$ cat src/rtl/uart_btn_sequencer.sv
// Plays a fixed ASCII message to a valid/ready UART transmitter on each new button press.
// Optional macro UART_BTN_COUNT_EN appends the press count as two uppercase hex digits.
module uart_btn_sequencer #(
  parameter int                   MSG_LEN = 5,
  parameter logic [8*MSG_LEN-1:0] MSG     = "Hello"
) (
  input  logic       clk,
  input  logic       rst_n,
  input  logic       btn_db,
  output logic [7:0] tx_data,
  output logic       tx_valid,
  input  logic       tx_ready,
  output logic       busy,
  output logic [7:0] press_cnt
);

  localparam int            IW       = $clog2(MSG_LEN + 1);
  localparam logic [IW-1:0] LAST_IDX = IW'(MSG_LEN - 1);

`ifdef UART_BTN_COUNT_EN
  typedef enum logic [1:0] {IDLE, SEND, HEX_HI, HEX_LO} state_t;

  function automatic logic [7:0] hex_ascii(input logic [3:0] n);
    return (n < 4'd10) ? (8'h30 + {4'h0, n}) : (8'h37 + {4'h0, n});
  endfunction
`else
  typedef enum logic {IDLE, SEND} state_t;
`endif

  state_t        state_q, state_d;
  logic [IW-1:0] idx_q, idx_d, idx_inc;
  logic [7:0]    tx_data_q, tx_data_d;
  logic          tx_valid_q, tx_valid_d;
  logic [7:0]    press_cnt_q, press_cnt_d;
  logic          btn_prev_q;
  logic          press;

  // Byte 0 is the leftmost character of the string literal.
  logic [7:0] msg_rom [MSG_LEN];
  for (genvar gi = 0; gi < MSG_LEN; gi++) begin : g_rom
    assign msg_rom[gi] = MSG[8*(MSG_LEN-1-gi) +: 8];
  end

  assign press   = btn_prev_q & ~btn_db;
  assign idx_inc = idx_q + IW'(1);

  always_comb begin
    state_d     = state_q;
    idx_d       = idx_q;
    tx_data_d   = tx_data_q;
    tx_valid_d  = tx_valid_q;
    press_cnt_d = press_cnt_q;
    case (state_q)
      IDLE: begin
        if (press) begin
          state_d     = SEND;
          idx_d       = '0;
          press_cnt_d = press_cnt_q + 8'd1;
          tx_data_d   = msg_rom[0];
          tx_valid_d  = 1'b1;
        end
      end
      SEND: begin
        if (tx_ready) begin
          if (idx_q < LAST_IDX) begin
            idx_d     = idx_inc;
            tx_data_d = msg_rom[idx_inc];
          end else begin
`ifdef UART_BTN_COUNT_EN
            // press_cnt_q already holds the post-increment count here.
            state_d   = HEX_HI;
            tx_data_d = hex_ascii(press_cnt_q[7:4]);
`else
            state_d    = IDLE;
            tx_valid_d = 1'b0;
`endif
          end
        end
      end
`ifdef UART_BTN_COUNT_EN
      HEX_HI: begin
        if (tx_ready) begin
          state_d   = HEX_LO;
          tx_data_d = hex_ascii(press_cnt_q[3:0]);
        end
      end
      HEX_LO: begin
        if (tx_ready) begin
          state_d    = IDLE;
          tx_valid_d = 1'b0;
        end
      end
`endif
      default: begin
        state_d    = IDLE;
        tx_valid_d = 1'b0;
      end
    endcase
  end

  // btn_prev resets low so a button held through reset cannot fire a press.
  always_ff @(posedge clk or negedge rst_n) begin
    if (!rst_n) begin
      state_q     <= IDLE;
      idx_q       <= '0;
      tx_data_q   <= 8'h00;
      tx_valid_q  <= 1'b0;
      press_cnt_q <= 8'h00;
      btn_prev_q  <= 1'b0;
    end else begin
      state_q     <= state_d;
      idx_q       <= idx_d;
      tx_data_q   <= tx_data_d;
      tx_valid_q  <= tx_valid_d;
      press_cnt_q <= press_cnt_d;
      btn_prev_q  <= btn_db;
    end
  end

  assign tx_data   = tx_data_q;
  assign tx_valid  = tx_valid_q;
  assign busy      = tx_valid_q;
  assign press_cnt = press_cnt_q;

endmodule

$ cat config.mk
export PLATFORM = ihp-sg13g2
export DESIGN_NAME = uart_btn_sequencer
export DESIGN_NICKNAME = d
export VERILOG_FILES = /design/src/rtl/uart_btn_sequencer.sv
export SDC_FILE = /design/constraint.sdc
export NUM_CORES = 1
export LEC_CHECK = 0
export ABC_AREA = 1
export BUFFER_PORTS_ARGS = -buffer_cell sg13g2_buf_2
export CORE_AREA = 18 18 81 84
export DETAILED_ROUTE_END_ITERATION = 8
export DIE_AREA = 0 0 99 102
export SYNTH_ARGS = -nofsm -noshare
export SYNTH_HDL_FRONTEND = slang
export SYNTH_SLANG_ARGS = --single-unit
$ cat constraint.sdc
create_clock -name clk -period 0.8 [get_ports clk]
set_input_delay 0.08 -clock clk [delete_from_list [all_inputs] [get_ports clk]]
set_output_delay 0.08 -clock clk [all_outputs]
set_load 0.05 [all_outputs]
# Yosys cells after proc, flatten, opt, wreduce, memory -nomap -nowiden
# Memory sizes are Yosys's and may differ from the RTL's.
# Index checks and enable logic that the tools add are counted.
# W data, S select, Z words.
# word_totals
ff_bits	22
latch_bits	0
mem_bits_rw	0
romBits	64
inputBits	4
output_inout_bits	18
word_cells	40
memories	1
# memory_table
name	depth	width	rd	rd_ports_with_merged_regs	wr	line_no	rtl
(name not given)	8	8	1	0	0	67	tx_data_d = msg_rom[idx_inc];
# classes
n_addsub	2
multipliers	0
n_div	0
magnitude_cmp	2
eq_ne	4
shifts	0
mux	18
bitwise	4
reduce_logical	3
# ops
cell	count
$mux W8	5
$pmux W8 S2	1
$mux W3	3
$add A8 B1 Y8 const B	1
$mux W1	6
$ne A2 B2 Y1 const B	3
$pmux W3 S2	1
$reduce_and A3 Y1	2
$ge A4 B4 Y1 const B	1
$not A3 Y4	1
$pmux W1 S2	2
$add A3 B1 Y3 const B	1
$lt A3 B3 Y1 const B	1
$ne A2 B1 Y1 const B	1
$not A1 Y1	2
$reduce_and A2 Y1	1
$and A1 B1 Y1	1

# Logic depth before layout (Yosys ltp)
# Gate-level depths: netlist of run 1.
# depth
ltp_word	8
mapped_depth	6
depth_no_buf	6

# Least setup slack after synthesis of run 1
# Ideal clock, no wire load.
# synth_path
path_type	reg-to-reg
start	reg press_cnt_q[0], in the netlist press_cnt[0]
end	reg press_cnt_q[6], in the netlist press_cnt[6]
setup_ns	0.130
t_arrival_ns	0.827
required_ns	0.670
setup_slack_ns	-0.157
stages_incl_launch_ff	5
n_path_buf	0
synth_period_minus_slack_ns	0.957
path_cell_list	dfrbpq_1 -> nand2_1 -> nor3_2 -> nand4_1 -> xnor2_1
# synth_via
elab_chain_cells	1
# synth_lines
item	line_no	rtl
from (decl)	34	logic [7:0] press_cnt_q, press_cnt_d;
from (signal assigned)	115	press_cnt_q <= press_cnt_d;
$add A8 B1 Y8	58	press_cnt_d = press_cnt_q + 8'd1;
# Every way passes these cells.
# A chain may end at the register's enable or synchronous reset.

# Worst setup path after layout of run 1
# layout_path
start	reg state_q
end	reg idx_q[0]
# layout_via
elab_chain_cells	3
word_cells_on_any_way	6
cone_classes	eq/ne: 3; mux: 1; bitwise: 1; reduce/logical: 1
# layout_lines
item	line_no	rtl
from (decl)	30	state_t state_q, state_d;
from (signal assigned)	111	state_q <= state_d;
$not A1 Y1 (no source line)	--	
$ne A2 B2 Y1 (no source line)	--	
$reduce_and A3 Y1 (no source line)	--	
to (signal assigned)	112	idx_q <= idx_d;
to (decl)	31	logic [IW-1:0] idx_q, idx_d, idx_inc;
# Parallel ways exist; a longest one is shown, timed or not.

==> results of run 1 <==
-- worst paths after layout --
path	startpoint	to	slack, ps	depth (start not counted)
min in group clk	tx_ready	busy	160	4
max in group asynchronous	rst_n	tx_data[0]	440	2
worst max register to register	state_q	idx_q[0]	-20	6
worst min register to register	tx_data[6]	tx_data[6]	290	1
worst min-delay path	rst_n	press_cnt[6]	70	1
worst max-delay path	state_q	idx_q[0]	-20	6
-- layer usage --
| metal | part of all wire, % | routed length (microns) | GRT usage (%) | vias to the layer above |
|---|---|---|---|---|
| Metal1 | - | - | - | 353 |
| Metal2 | 55 | 1480 | 10.6 | 295 |
| Metal3 | 43 | 1150 | 6.28 | 14 |
| Metal4 | 2.9 | 78 | 0 | 0 |
| Metal5 | 0 | 0 | 0 | - |
-- timing repair --
item | in CTS | in global routing
hold buffers | 1 | 0
setup buffers | 8 | 8
gates resized for setup | 6 | 6
hold endpoints to repair | 1 | 0
setup endpoints to repair | 12 | 15
pin swaps | 5 | 9
-- area by class of cell --
type	instances	area share (%)
clock buffer	6	2.76
sequential	18	46.8
clock inverter	2	0.570
tie	2	0.760
timing repair buffer	47	20.8
inverter	10	3.52
multi-input combinational	42	24.8
-- power groups by stage --
stage                     sequential [W]  combinational [W]  clock [W]
after floorplan                  0.00220           0.000527          0
after global placement           0.00185            0.00127          0
after detailed placement         0.00187            0.00128          0
after CTS                        0.00183            0.00141   0.000360
after global routing             0.00186            0.00161   0.000411
final                            0.00182            0.00149   0.000356
-- flip-flops by register name (all words and copies together), names as in the netlist --
signal,flops
btn_prev_q,1
busy,1
idx_q,2
press_cnt,8
state_q,1
tx_data,5
-- placed cells by master (no fill, tap or decap), drive strengths merged --
cell,count
buf,52
dfrbpq,18
inv,12
nand2,9
xnor2,5
o21ai,4
nor3,4
nor2,4
a21oi,3
nand3b,2
a21o,2
nand3,2
nand4,2
tielo,2
a22oi,1
nand2b,1
nor2b,1
xor2,1
mux2,1
dlygate4sd3,1
-- through the flow --
stage | utilization, % | cell area, sq um | total power (W)
floorplan | - | 1440 | 0.00273
detailed placement | 41.7 | 1670 | 0.00315
CTS | 45.8 | 1840 | 0.00360
global route | 47.6 | 1910 | 0.00388
global placement | 41.7 | 1670 | 0.00312
finish | 47.6 | 1910 | 0.00367
-- Yosys cell counts --
cell type / instances
nor2b_1: 1
a22oi_1: 1
nand2_1: 8
nand2_2: 1
o21ai_1: 4
nand3b_1: 2
a21o_1: 2
a21oi_1: 3
inv_4: 1
nor3_2: 2
xnor2_1: 5
dfrbpq_1: 18
inv_1: 9
mux2_1: 1
buf_1: 5
nand2b_1: 1
nand3_1: 2
nor2_1: 4
nor3_1: 2
tielo: 1
nand4_1: 2
xor2_1: 1
-- cells by family after synthesis --
logic type,Yosys count
xor+xnor,6
mux,1
compound gates,10
other cells,1
simple gates,25
buf+inv,15
flops,18
-- worst max-delay path, cell delays in order, from the launching register on --
cell and delay (ps):
dfrbpq_2 230, inv_4 30, nand3b_1 120, nand2_2 60, o21ai_1 60, buf_4 100
mux2_1 110
==> metrics.md, run 1 <==
| Metric | Value |
|---|---|
| Status | finished with violations |
| Violated checks | negative setup slack |
| Setup violation total in the final timing report | 9 |
| Cts bufs inserted | 5 |
| Register bit total from synthesis | 18 |
| Initial Util | 35.5% |
| Chip height | 102 microns |
| Final setup margin | -24.1 ps |
| Via Count | 662 |
| 1st-pass router iterations | 4 |
| Post-synthesis cell count | 76 |
| Simple-Gate Fraction of Synth Area | 16.3% |
| First-pass GRT wire length | 4.27 mm |
| Slew HR | 91.7% |
| Total GRT Usage | 4.11% |
| Initial DRC Count | 33 |
| Hold violation count in the final report | 0 |
| Finished Layout Cells | 127 |
| GR Overflow Total | 0 |
| Comb power frac | 40.6% |
| Die area | 10,100 sq um |
| P&R area growth vs syn | 34.2% |
| Critical Path Start Type | flop |
| Post-synthesis xor/xnor area fraction | 6.12% |
| Pint | 0.00235 W |
| Total Wirelength | 2.71 mm |
| Buffers on Ports | 19 |
| Fin Setup TNS | -99.2 ps |
| Pleak | 139 nW |
| Top Ports | 22 |
| Compound-Gate Fraction of Synth Area | 7.01% |
| Crit path max fanout | 7 |
| Post-synthesis mux area share | 1.28% |
| Synthesized area | 1420 sq um |
| Initial antenna violation count | 0 |
| Share of the synthesized area in the top cell type | 62.0% |
| Clock network power share | 9.7% |
| Tapcells | 0 |
| H-tree Lvls | 2 |
| NetSw | 0.00132 W |
| Worst VDD drop | 0.0215 V |
| Final #Nets | 130 |
| Arr. time, crit path | 900 ps |
| Share of cells above drive strength 1 | 37.8% |
| Row count | 17 |
| Yosys warnings | 1 |
| Crit path kind | flop to flop |
| Filler cell count | 251 |
| Clk pin slew, worst setup/hold paths | 70 ps |
| # Max-Cap Violations | 0 |
| Critical Path RT | 870 ps |
| Largest area contributor in the netlist | dfrbpq_1 |
| DIE WIDTH | 99 microns |
| Post-Place Cells | 103 |
| Clock sink total | 18 |
| Residual DRC | 0 |
| Min cycle time layout | 824 ps |
| Max frequency | 1.21 GHz |
| Pre-CTS WS | -41.1 ps |
| Root Buffer | buf_2 |
| Worst slew pin tran | 208 ps |
| Hold Slack | 70.5 ps |
| Unrepaired setup endpoints after global routing | true |
| Yosys cell types | 22 |
| Switch share | 36.0% |
| Antenna viol nets, final | 0 |
| Hold crit path type | input port to asynchronous set/reset pin |
| TritonCTS clock tree | built |
| Clock skew | 13.8 ps |
| Core area | 4010 sq um |
| Post-DP HPWL | 1.96 mm |
| Vias/cell | 5.21 |
| Reg area | 893 sq um |
| Multi-input logic area | 474 sq um |
| Worst-skew pair later-pin latency | 200 ps |
| Combinational family with the most area after synthesis | simple AND/OR/NAND/NOR gates |
| Final Max Slew Viols | 0 |
| PwrDens | 1920 nW/um^2 |
| Largest net degree at the start of global routing | 9 |
| Sequential share of power | 49.7% |
| Avg Cell Area, Syn | 18.7 sq um |
| Crit. End Element | flop |
| Vias in the first global route | 660 |
| Synth top area cells | dfrbpq_1 (62%), xnor2_1 (5.1%), nand2_1 (4.1%) |
| CTS max path bufs | 2 |
| Seq/Total Area, Yosys | 62.0% |
| N_diodes | 0 |
| WL per Instance | 21.4 microns |
| Max-fanout violation count | 0 |
| GPL Wtd Cong | 0.490 |
| Tcrit/Tclk final | 103% |
No activity file was read; power rests on OpenSTA's default activity.
==> inputs of run 2 (changes only) <==
--- a/config.mk
+++ b/config.mk
@@ -5,7 +5,6 @@
 export SDC_FILE = /design/constraint.sdc
 export NUM_CORES = 1
 export LEC_CHECK = 0
-export ABC_AREA = 1
 export BUFFER_PORTS_ARGS = -buffer_cell sg13g2_buf_2
 export CORE_AREA = 18 18 81 84
 export DETAILED_ROUTE_END_ITERATION = 8
==> run 2 against run 1 <==
Compared with the run above: the run now ends clean; sequential power about the same; total power decreased by 3.9%; largest power group unchanged; first-iteration DRC count increased by 9.1%; final cell count decreased by 5.5%; clock power about the same; die area stayed put.
==> metrics.md, run 2 <==
| Metric | Value |
|---|---|
| Vias in the first global route | 691 (+4.7%) |
| Max reg flops | 8 (unchanged) |
| 1st-pass router iterations | 3 (-1) |
| Arr. time, crit path | 860 ps (-40 ps) |
| Crit path max fanout | 8 (+1) |
| Post-synth top cells | dfrbpq_1 (18), inv_1 (6), xor2_1 (6) |
| Die area | 10,100 sq um (unchanged) |
| # Max-Cap Violations | 0 (unchanged) |
| Top routing layer used | Metal4 |
| Clock sink total | 18 (unchanged) |
| Root Buffer | buf_2 |
| Core area | 4010 sq um (unchanged) |
| Cts bufs inserted | 5 (unchanged) |
| Pre-CTS WS | -13.9 ps (+27.2 ps) |
| Area after DPL | 1750 sq um (+4.8%) |
| Chip height | 102 microns (unchanged) |
| Clock skew | 10.2 ps (-3.52 ps) |
| Row count | 17 (unchanged) |
| First-pass GRT wire length | 4.30 mm (+0.68%) |
| Buffers on Ports | 19 (unchanged) |
| Share of the synthesized area in the top cell type | 60.9% (-1.1 points) |
| Top Ports | 22 (unchanged) |
| DIE WIDTH | 99 microns (unchanged) |
| Crit path cell chain | nand2b_1 -> nor4_2 -> xor2_1 |
| Critical Path Start Type | flop |
| Filler cell count | 247 (-1.6%) |
| Total Wirelength | 2.75 mm (+1.5%) |
| PwrDens | 1850 nW/um^2 (-3.9%) |
| Post-synthesis cell count | 75 (-1.3%) |
| Multi-input logic area | 537 sq um (+13%) |
| N_diodes | 0 (unchanged) |
| Slew HR | 93.7% (+2.0 points) |
| GR Overflow Total | 0 (unchanged) |
| Worst-skew pair later-pin latency | 200 ps (about the same) |
| Synthesized area | 1450 sq um (+1.8%) |
| Total GRT Usage | 4.14% (+0.031 points) |
| Share of cells above drive strength 1 | 40.0% (+2.2 points) |
| Final Max Slew Viols | 0 (unchanged) |
| Largest net degree at the start of global routing | 9 (unchanged) |
| Clock network power share | 10.0% (+0.3 points) |
| Post-route cell area | 1910 sq um (about the same) |
| Crit path kind | flop to flop |
| P&R area growth vs syn | 32.0% |
| Hold violation count in the final report | 0 (unchanged) |
| Post-DP HPWL | 2.05 mm (+4.6%) |
| Buf/Inv on CP | 0 (-2) |
| Avg Cell Area, Syn | 19.3 sq um (+3.1%) |
| Final #Nets | 123 (-5.4%) |
| Most frequent cells in the layout | buf_2 (30), buf_1 (14), dfrbpq_1 (10) |
| Initial Util | 36.1% (+0.63 points) |
| Synth Flop Type | dfrbpq_1 |
| Clk pin slew, worst setup/hold paths | 60 ps (about the same) |
| CTS max path bufs | 2 (unchanged) |
| Synth top area cells | dfrbpq_1 (61%), xor2_1 (6.0%), nor4_1 (3.0%) |
| Max-fanout violation count | 0 (unchanged) |
| Status | finished, final reports clean |
| Slowest stage delay, CP | 230 ps (about the same) |
| Crit. End Element | flop |
| GPL Wtd Cong | 0.471 (-3.9%) |
| Via Count | 638 (-3.6%) |
| WL Metal3 | 1.11 mm (-4.0%) |
| Count leader, synth | dfrbpq_1 |
| Switch share | 35.1% (-0.98 points) |
| NetSw | 0.00124 W (-6.5%) |
| Setup violation total in the final timing report | 0 (-9) |
| Worst VDD drop | 0.00831 V (-61%) |
| Initial antenna violation count | 0 (unchanged) |
| Yosys warnings | 1 (unchanged) |
| Metal4 Wirelength | 21 microns (-73%) |
| Slowest CP cell | dfrbpq_2 |
| Final setup margin | 2.37 ps (+26.4 ps) |
| Initial DRC Count | 36 (+9.1%) |
| Reg area | 896 sq um (+0.41%) |
| Comb power frac | 38.1% (-2.5 points) |
| Register bit total from synthesis | 18 (unchanged) |
| Antenna viol nets, final | 0 (unchanged) |
| Metal2 wire length | 1.62 mm (+9.7%) |
| Min cycle time layout | 798 ps (-26.4 ps) |
| Seq/Total Area, Yosys | 60.9% (-1.1 points) |
| Largest area contributor in the netlist | dfrbpq_1 |
| Pint | 0.00229 W (-2.4%) |
| Crit-path leading delay family | simple AND/OR/NAND/NOR gates |
| Hold crit path type | input port to asynchronous set/reset pin |
| WL per Instance | 23.0 microns (+7.4%) |
| Tcrit/Tclk final | 99.7% (-3.3 points) |
| Worst slew pin tran | 158 ps (-49.8 ps) |
| Commonest non-fill, non-tap cell in the layout | buf_2 |
| Max frequency | 1.25 GHz (+3.3%) |
| H-tree Lvls | 2 (unchanged) |
| Vias/cell | 5.32 (+2.0%) |
| Final Util | 47.6% (about the same) |
| Critical Path RT | 860 ps (about the same) |
| Tapcells | 0 (unchanged) |
| Residual DRC | 0 (unchanged) |
| Yosys cell types | 23 (+4.5%) |
| Sequential share of power | 51.9% (+2.2 points) |
| TritonCTS clock tree | built |
| Pleak | 140 nW (+1.1%) |
| Unrepaired setup endpoints after global routing | true |
[run 2: cells by family (layout without fill, tap and decap cells)]
kind of cell              Yosys count  count (layout)  share of synthesized area [%]
other                               1               2                          0.501
buffers and inverters              11              55                           4.76
AOI/OAI and AO/OA                  12              12                           8.39
DFF                                18              18                           60.9
xor gates and xnor gates            9               9                           9.02
and+or+nand+nor                    24              24                           16.4
[run 2: stage by stage]
| stage | total power, W | setup TNS [ps] | std cells | hold slack (ps) |
|---|---|---|---|---|
| after floorplan | 0.00265 | -145 | 76 | 112 |
| after global placement | 0.00307 | 0 | 107 | 185 |
| after detailed placement | 0.00310 | -34.5 | 107 | 188 |
| after CTS | 0.00348 | -4.26 | 117 | 104 |
| after global routing | 0.00373 | -268 | 120 | 86.1 |
| final | 0.00353 | 0 | 120 | 107 |
[run 2: timing repair]
action                                 in CTS  in global routing
gates resized for setup                     2                 11
setup buffers                               1                  3
setup endpoints to repair                   5                 13
hold buffers                                1                  0
pin swaps                                   1                  4
endpoints found under the hold margin       1                  0
[run 2: power groups by stage]
stage	clock network [W]	logic [W]	registers [W]
after floorplan	0	0.000483	0.00217
after global placement	0	0.00124	0.00182
after detailed placement	0	0.00126	0.00184
after CTS	0.000364	0.00129	0.00182
after global routing	0.000414	0.00145	0.00186
final	0.000353	0.00135	0.00183
[run 2: layout make-up]
| type | count | area share, % |
|---|---|---|
| sequential | 18 | 46.9 |
| multi-input combinational | 45 | 28.1 |
| timing repair buffer | 41 | 19.2 |
| clock buffer | 6 | 2.75 |
| inverter | 6 | 1.71 |
| tie | 2 | 0.760 |
| clock inverter | 2 | 0.570 |
[run 2: worst register-to-register path, stage delays in order (launching register included)]
cell and delay, ps:
dfrbpq_2 230, nand2b_1 150, nor4_2 150, xor2_1 130
[run 2: worst paths after layout]
kind / startpoint / end / slack (ps) / cells after the start
min in group clk: tx_ready / state_q / 140 / 3
setup reg to reg: state_q / press_cnt[7] / 2 / 3
max in group asynchronous: rst_n / press_cnt[4] / 500 / 2
hold reg to reg: tx_data[3] / tx_data[3] / 300 / 2
hold / removal: rst_n / tx_data[3] / 110 / 1
setup / recovery: state_q / press_cnt[7] / 2 / 3
[run 2: metal layers]
layer | vias to the layer above | GRT usage, %
Metal4 | 0 | 0
Metal5 | - | 0
Metal1 | 348 | -
Metal2 | 282 | 10.9
Metal3 | 8 | 6.13
==> inputs of run 3 (changes only) <==
--- a/config.mk
+++ b/config.mk
@@ -6,9 +6,11 @@
 export NUM_CORES = 1
 export LEC_CHECK = 0
 export BUFFER_PORTS_ARGS = -buffer_cell sg13g2_buf_2
-export CORE_AREA = 18 18 81 84
+export CELL_PAD_IN_SITES_DETAIL_PLACEMENT = 1
+export CELL_PAD_IN_SITES_GLOBAL_PLACEMENT = 2
+export CORE_UTILIZATION = 31
 export DETAILED_ROUTE_END_ITERATION = 8
-export DIE_AREA = 0 0 99 102
+export PLACE_DENSITY_LB_ADDON = 0.1
 export SYNTH_ARGS = -nofsm -noshare
 export SYNTH_HDL_FRONTEND = slang
 export SYNTH_SLANG_ARGS = --single-unit
==> run 3 against run 2 <==
Compared with the run above: the run now ends with negative setup slack unresolved; total power grew 0.21%; non-clock buffer count grew 3; sequential cell count is the same; die area grew 5.8%; final area grew 1.9%; first-iteration DRC count shrank 17%; hold slack lost 33 ps; sequential share of layout area shrank 0.87 points; final cell count grew 1.7%; clock skew is essentially flat; critical path type unchanged; largest power group unchanged.
==> metrics.md, run 3 (synthesis gave the netlist of run 2 again) <==
| Metric | Value |
|---|---|
| Worst-skew pair later-pin latency | 190 ps (about the same) |
| Commonest non-fill, non-tap cell in the layout | buf_2 |
| Top Ports | 22 (unchanged) |
| Tcrit/Tclk final | 101% (+0.93 points) |
| Metal4 Wirelength | 0 microns (-100%) |
| Violated checks | negative setup slack |
| Worst slew pin tran | 192 ps (+34.5 ps) |
| Initial antenna violation count | 0 (unchanged) |
| Reg area | 896 sq um (unchanged) |
| TritonCTS clock tree | built |
| Slowest stage delay, CP | 200 ps (-30 ps) |
| Crit path max fanout | 3 (-5) |
| Clock skew | 9.97 ps (-0.277 ps) |
| Via Count | 636 (-0.31%) |
| Row count | 17 (unchanged) |
| Finished Layout Cells | 122 (+1.7%) |
| Filler cell count | 299 (+21%) |
| GR Overflow Total | 0 (unchanged) |
| Area after DPL | 1750 sq um (unchanged) |
| Crit-path leading delay family | flip-flops |
| Share of cells above drive strength 1 | 40.2% (+0.16 points) |
| Final #Nets | 126 (+2.4%) |
| Fin Setup TNS | -11.5 ps (-11.5 ps) |
| Die area | 10,700 sq um (+5.8%) |
| Initial DRC Count | 30 (-17%) |
| CTS max path bufs | 2 (unchanged) |
| N_diodes | 0 (unchanged) |
| Post-route cell area | 1950 sq um (+1.9%) |
| Max frequency | 1.24 GHz (-0.92%) |
| Critical Path Start Type | flop |
| WL Metal3 | 1.15 mm (+3.8%) |
| H-tree Lvls | 2 (unchanged) |
| GPL Wtd Cong | 0.483 (+2.7%) |
| Root Buffer | buf_2 |
| Total GRT Usage | 3.94% (-0.20 points) |
| Vias/cell | 5.21 (-1.9%) |
| Crit path kind | flop to flop |
| Unrepaired setup endpoints after global routing | true |
| Largest net degree at the start of global routing | 9 (unchanged) |
| Hold Slack | 73.9 ps (-33.2 ps) |
| Buffers on Ports | 19 (unchanged) |
| Buf/Inv on CP | 2 (+2) |
| Total Wirelength | 2.78 mm (+1.1%) |
| Slew HR | 92.3% (-1.4 points) |
| Metal2 wire length | 1.63 mm (+0.49%) |
| Worst VDD drop | 0.0100 V (+21%) |
| Residual DRC | 0 (unchanged) |
| Cts bufs inserted | 5 (unchanged) |
| First-pass GRT wire length | 4.44 mm (+3.2%) |
| Chip height | 103 microns (+1.3%) |
| P&R area growth vs syn | 34.5% |
| Clock sink total | 18 (unchanged) |
| Arr. time, crit path | 870 ps (about the same) |
| Hold violation count in the final report | 0 (unchanged) |
| WL per Instance | 22.8 microns (-0.60%) |
| Pleak | 150 nW (+6.7%) |
| Most frequent cells in the layout | buf_2 (29), buf_1 (17), dfrbpq_1 (10) |
| Core area | 4350 sq um (+8.5%) |
| Max reg flops | 8 (unchanged) |
| 1st-pass router iterations | 3 (unchanged) |
| Post-Place Cells | 107 (unchanged) |
| Crit path cell chain | nand4_1 -> buf_2 -> buf_1 -> nor3_2 -> xnor2_1 |
| Final Max Slew Viols | 0 (unchanged) |
| Tapcells | 0 (unchanged) |
| Initial Util | 33.3% (-2.8 points) |
| Hold crit path type | input port to asynchronous set/reset pin |
| Multi-input logic area | 552 sq um (+2.7%) |
| Crit. End Element | flop |
| DIE WIDTH | 103 microns (+4.4%) |
| Setup violation total in the final timing report | 4 (+4) |
| # Max-Cap Violations | 0 (unchanged) |
| PwrDens | 1820 nW/um^2 (-1.7%) |
| Clk pin slew, worst setup/hold paths | 60 ps (about the same) |
| Antenna viol nets, final | 0 (unchanged) |
| Status | finished with violations |
| Slowest CP cell | dfrbpq_2 |
| Max-fanout violation count | 0 (unchanged) |
| Min cycle time layout | 805 ps (+7.42 ps) |
| Vias in the first global route | 713 (+3.2%) |
| Critical Path RT | 860 ps (about the same) |
| Final setup margin | -5.05 ps (-7.42 ps) |
| Post-DP HPWL | 2.10 mm (+2.6%) |
==> run 3: cell count changes in the layout (fill, tap and decap cells not counted) <==
| cell | delta |
|---|---|
| buf_4 | -1 |
| buf_8 | +1 |
| nor3_2 | +2 |
| buf_1 | +3 |
| nor3_1 | -2 |
| buf_2 | -1 |
==> run 3: cell type report <==
type / count / share of cell area, %
Tie cell: 2 / 0.746
Sequential cell: 18 / 46.0
Inverter: 6 / 1.68
Clock inverter: 2 / 0.559
Multi-Input combinational cell: 45 / 28.3
Timing Repair Buffer: 44 / 20.3
Clock buffer: 5 / 2.33
==> run 3: through the flow <==
| step | total power, W | util (%) | setup slack (ps) |
|---|---|---|---|
| final | 0.00354 | 44.8 | -5.05 |
| after global routing | 0.00375 | 44.8 | -84.0 |
| after CTS | 0.00345 | 42.3 | -6.25 |
| after detailed placement | 0.00310 | 40.3 | -20.5 |
| after global placement | 0.00309 | 40.3 | -9.81 |
| after floorplan | 0.00265 | - | -48.9 |
==> run 3: worst register-to-register path: stages, from the launching register on <==
cell	delay, ps
dfrbpq_2	200
nand4_1	110
buf_2	120
buf_1	80
nor3_2	70
xnor2_1	100
==> run 3: worst paths after layout <==
check                           cells past startpoint    startpoint      endpoint  slack (ps)
worst max-delay path                                5  press_cnt[3]  press_cnt[5]          -5
worst min-delay path                                1         rst_n    tx_data[0]          70
worst max register to register                      5  press_cnt[3]  press_cnt[5]          -5
worst min register to register                      1  press_cnt[7]  press_cnt[7]         280
max in group asynchronous                           2         rst_n  press_cnt[0]         520
min in group clk                                    3      tx_ready       state_q         150
==> run 3: where the power goes <==
group,internal (W),switching [W]
Combinational,0.000525,0.000860
Sequential,0.00164,0.000178
Clock,0.000132,0.000199
==> run 3: timing repair <==
action	in CTS	in global routing
hold endpoints to repair	1	0
setup buffers	1	6
pin swaps	2	6
gates resized for setup	4	11
hold buffers	1	0
endpoints found under the setup margin	9	16
==> run 3: layer usage <==
metal	vias to the layer above	GRT usage, %	part of all wire [%]
Metal1	354	-	-
Metal2	282	10.3	59
Metal3	0	6.01	41
Metal4	0	0	0
Metal5	-	0	0
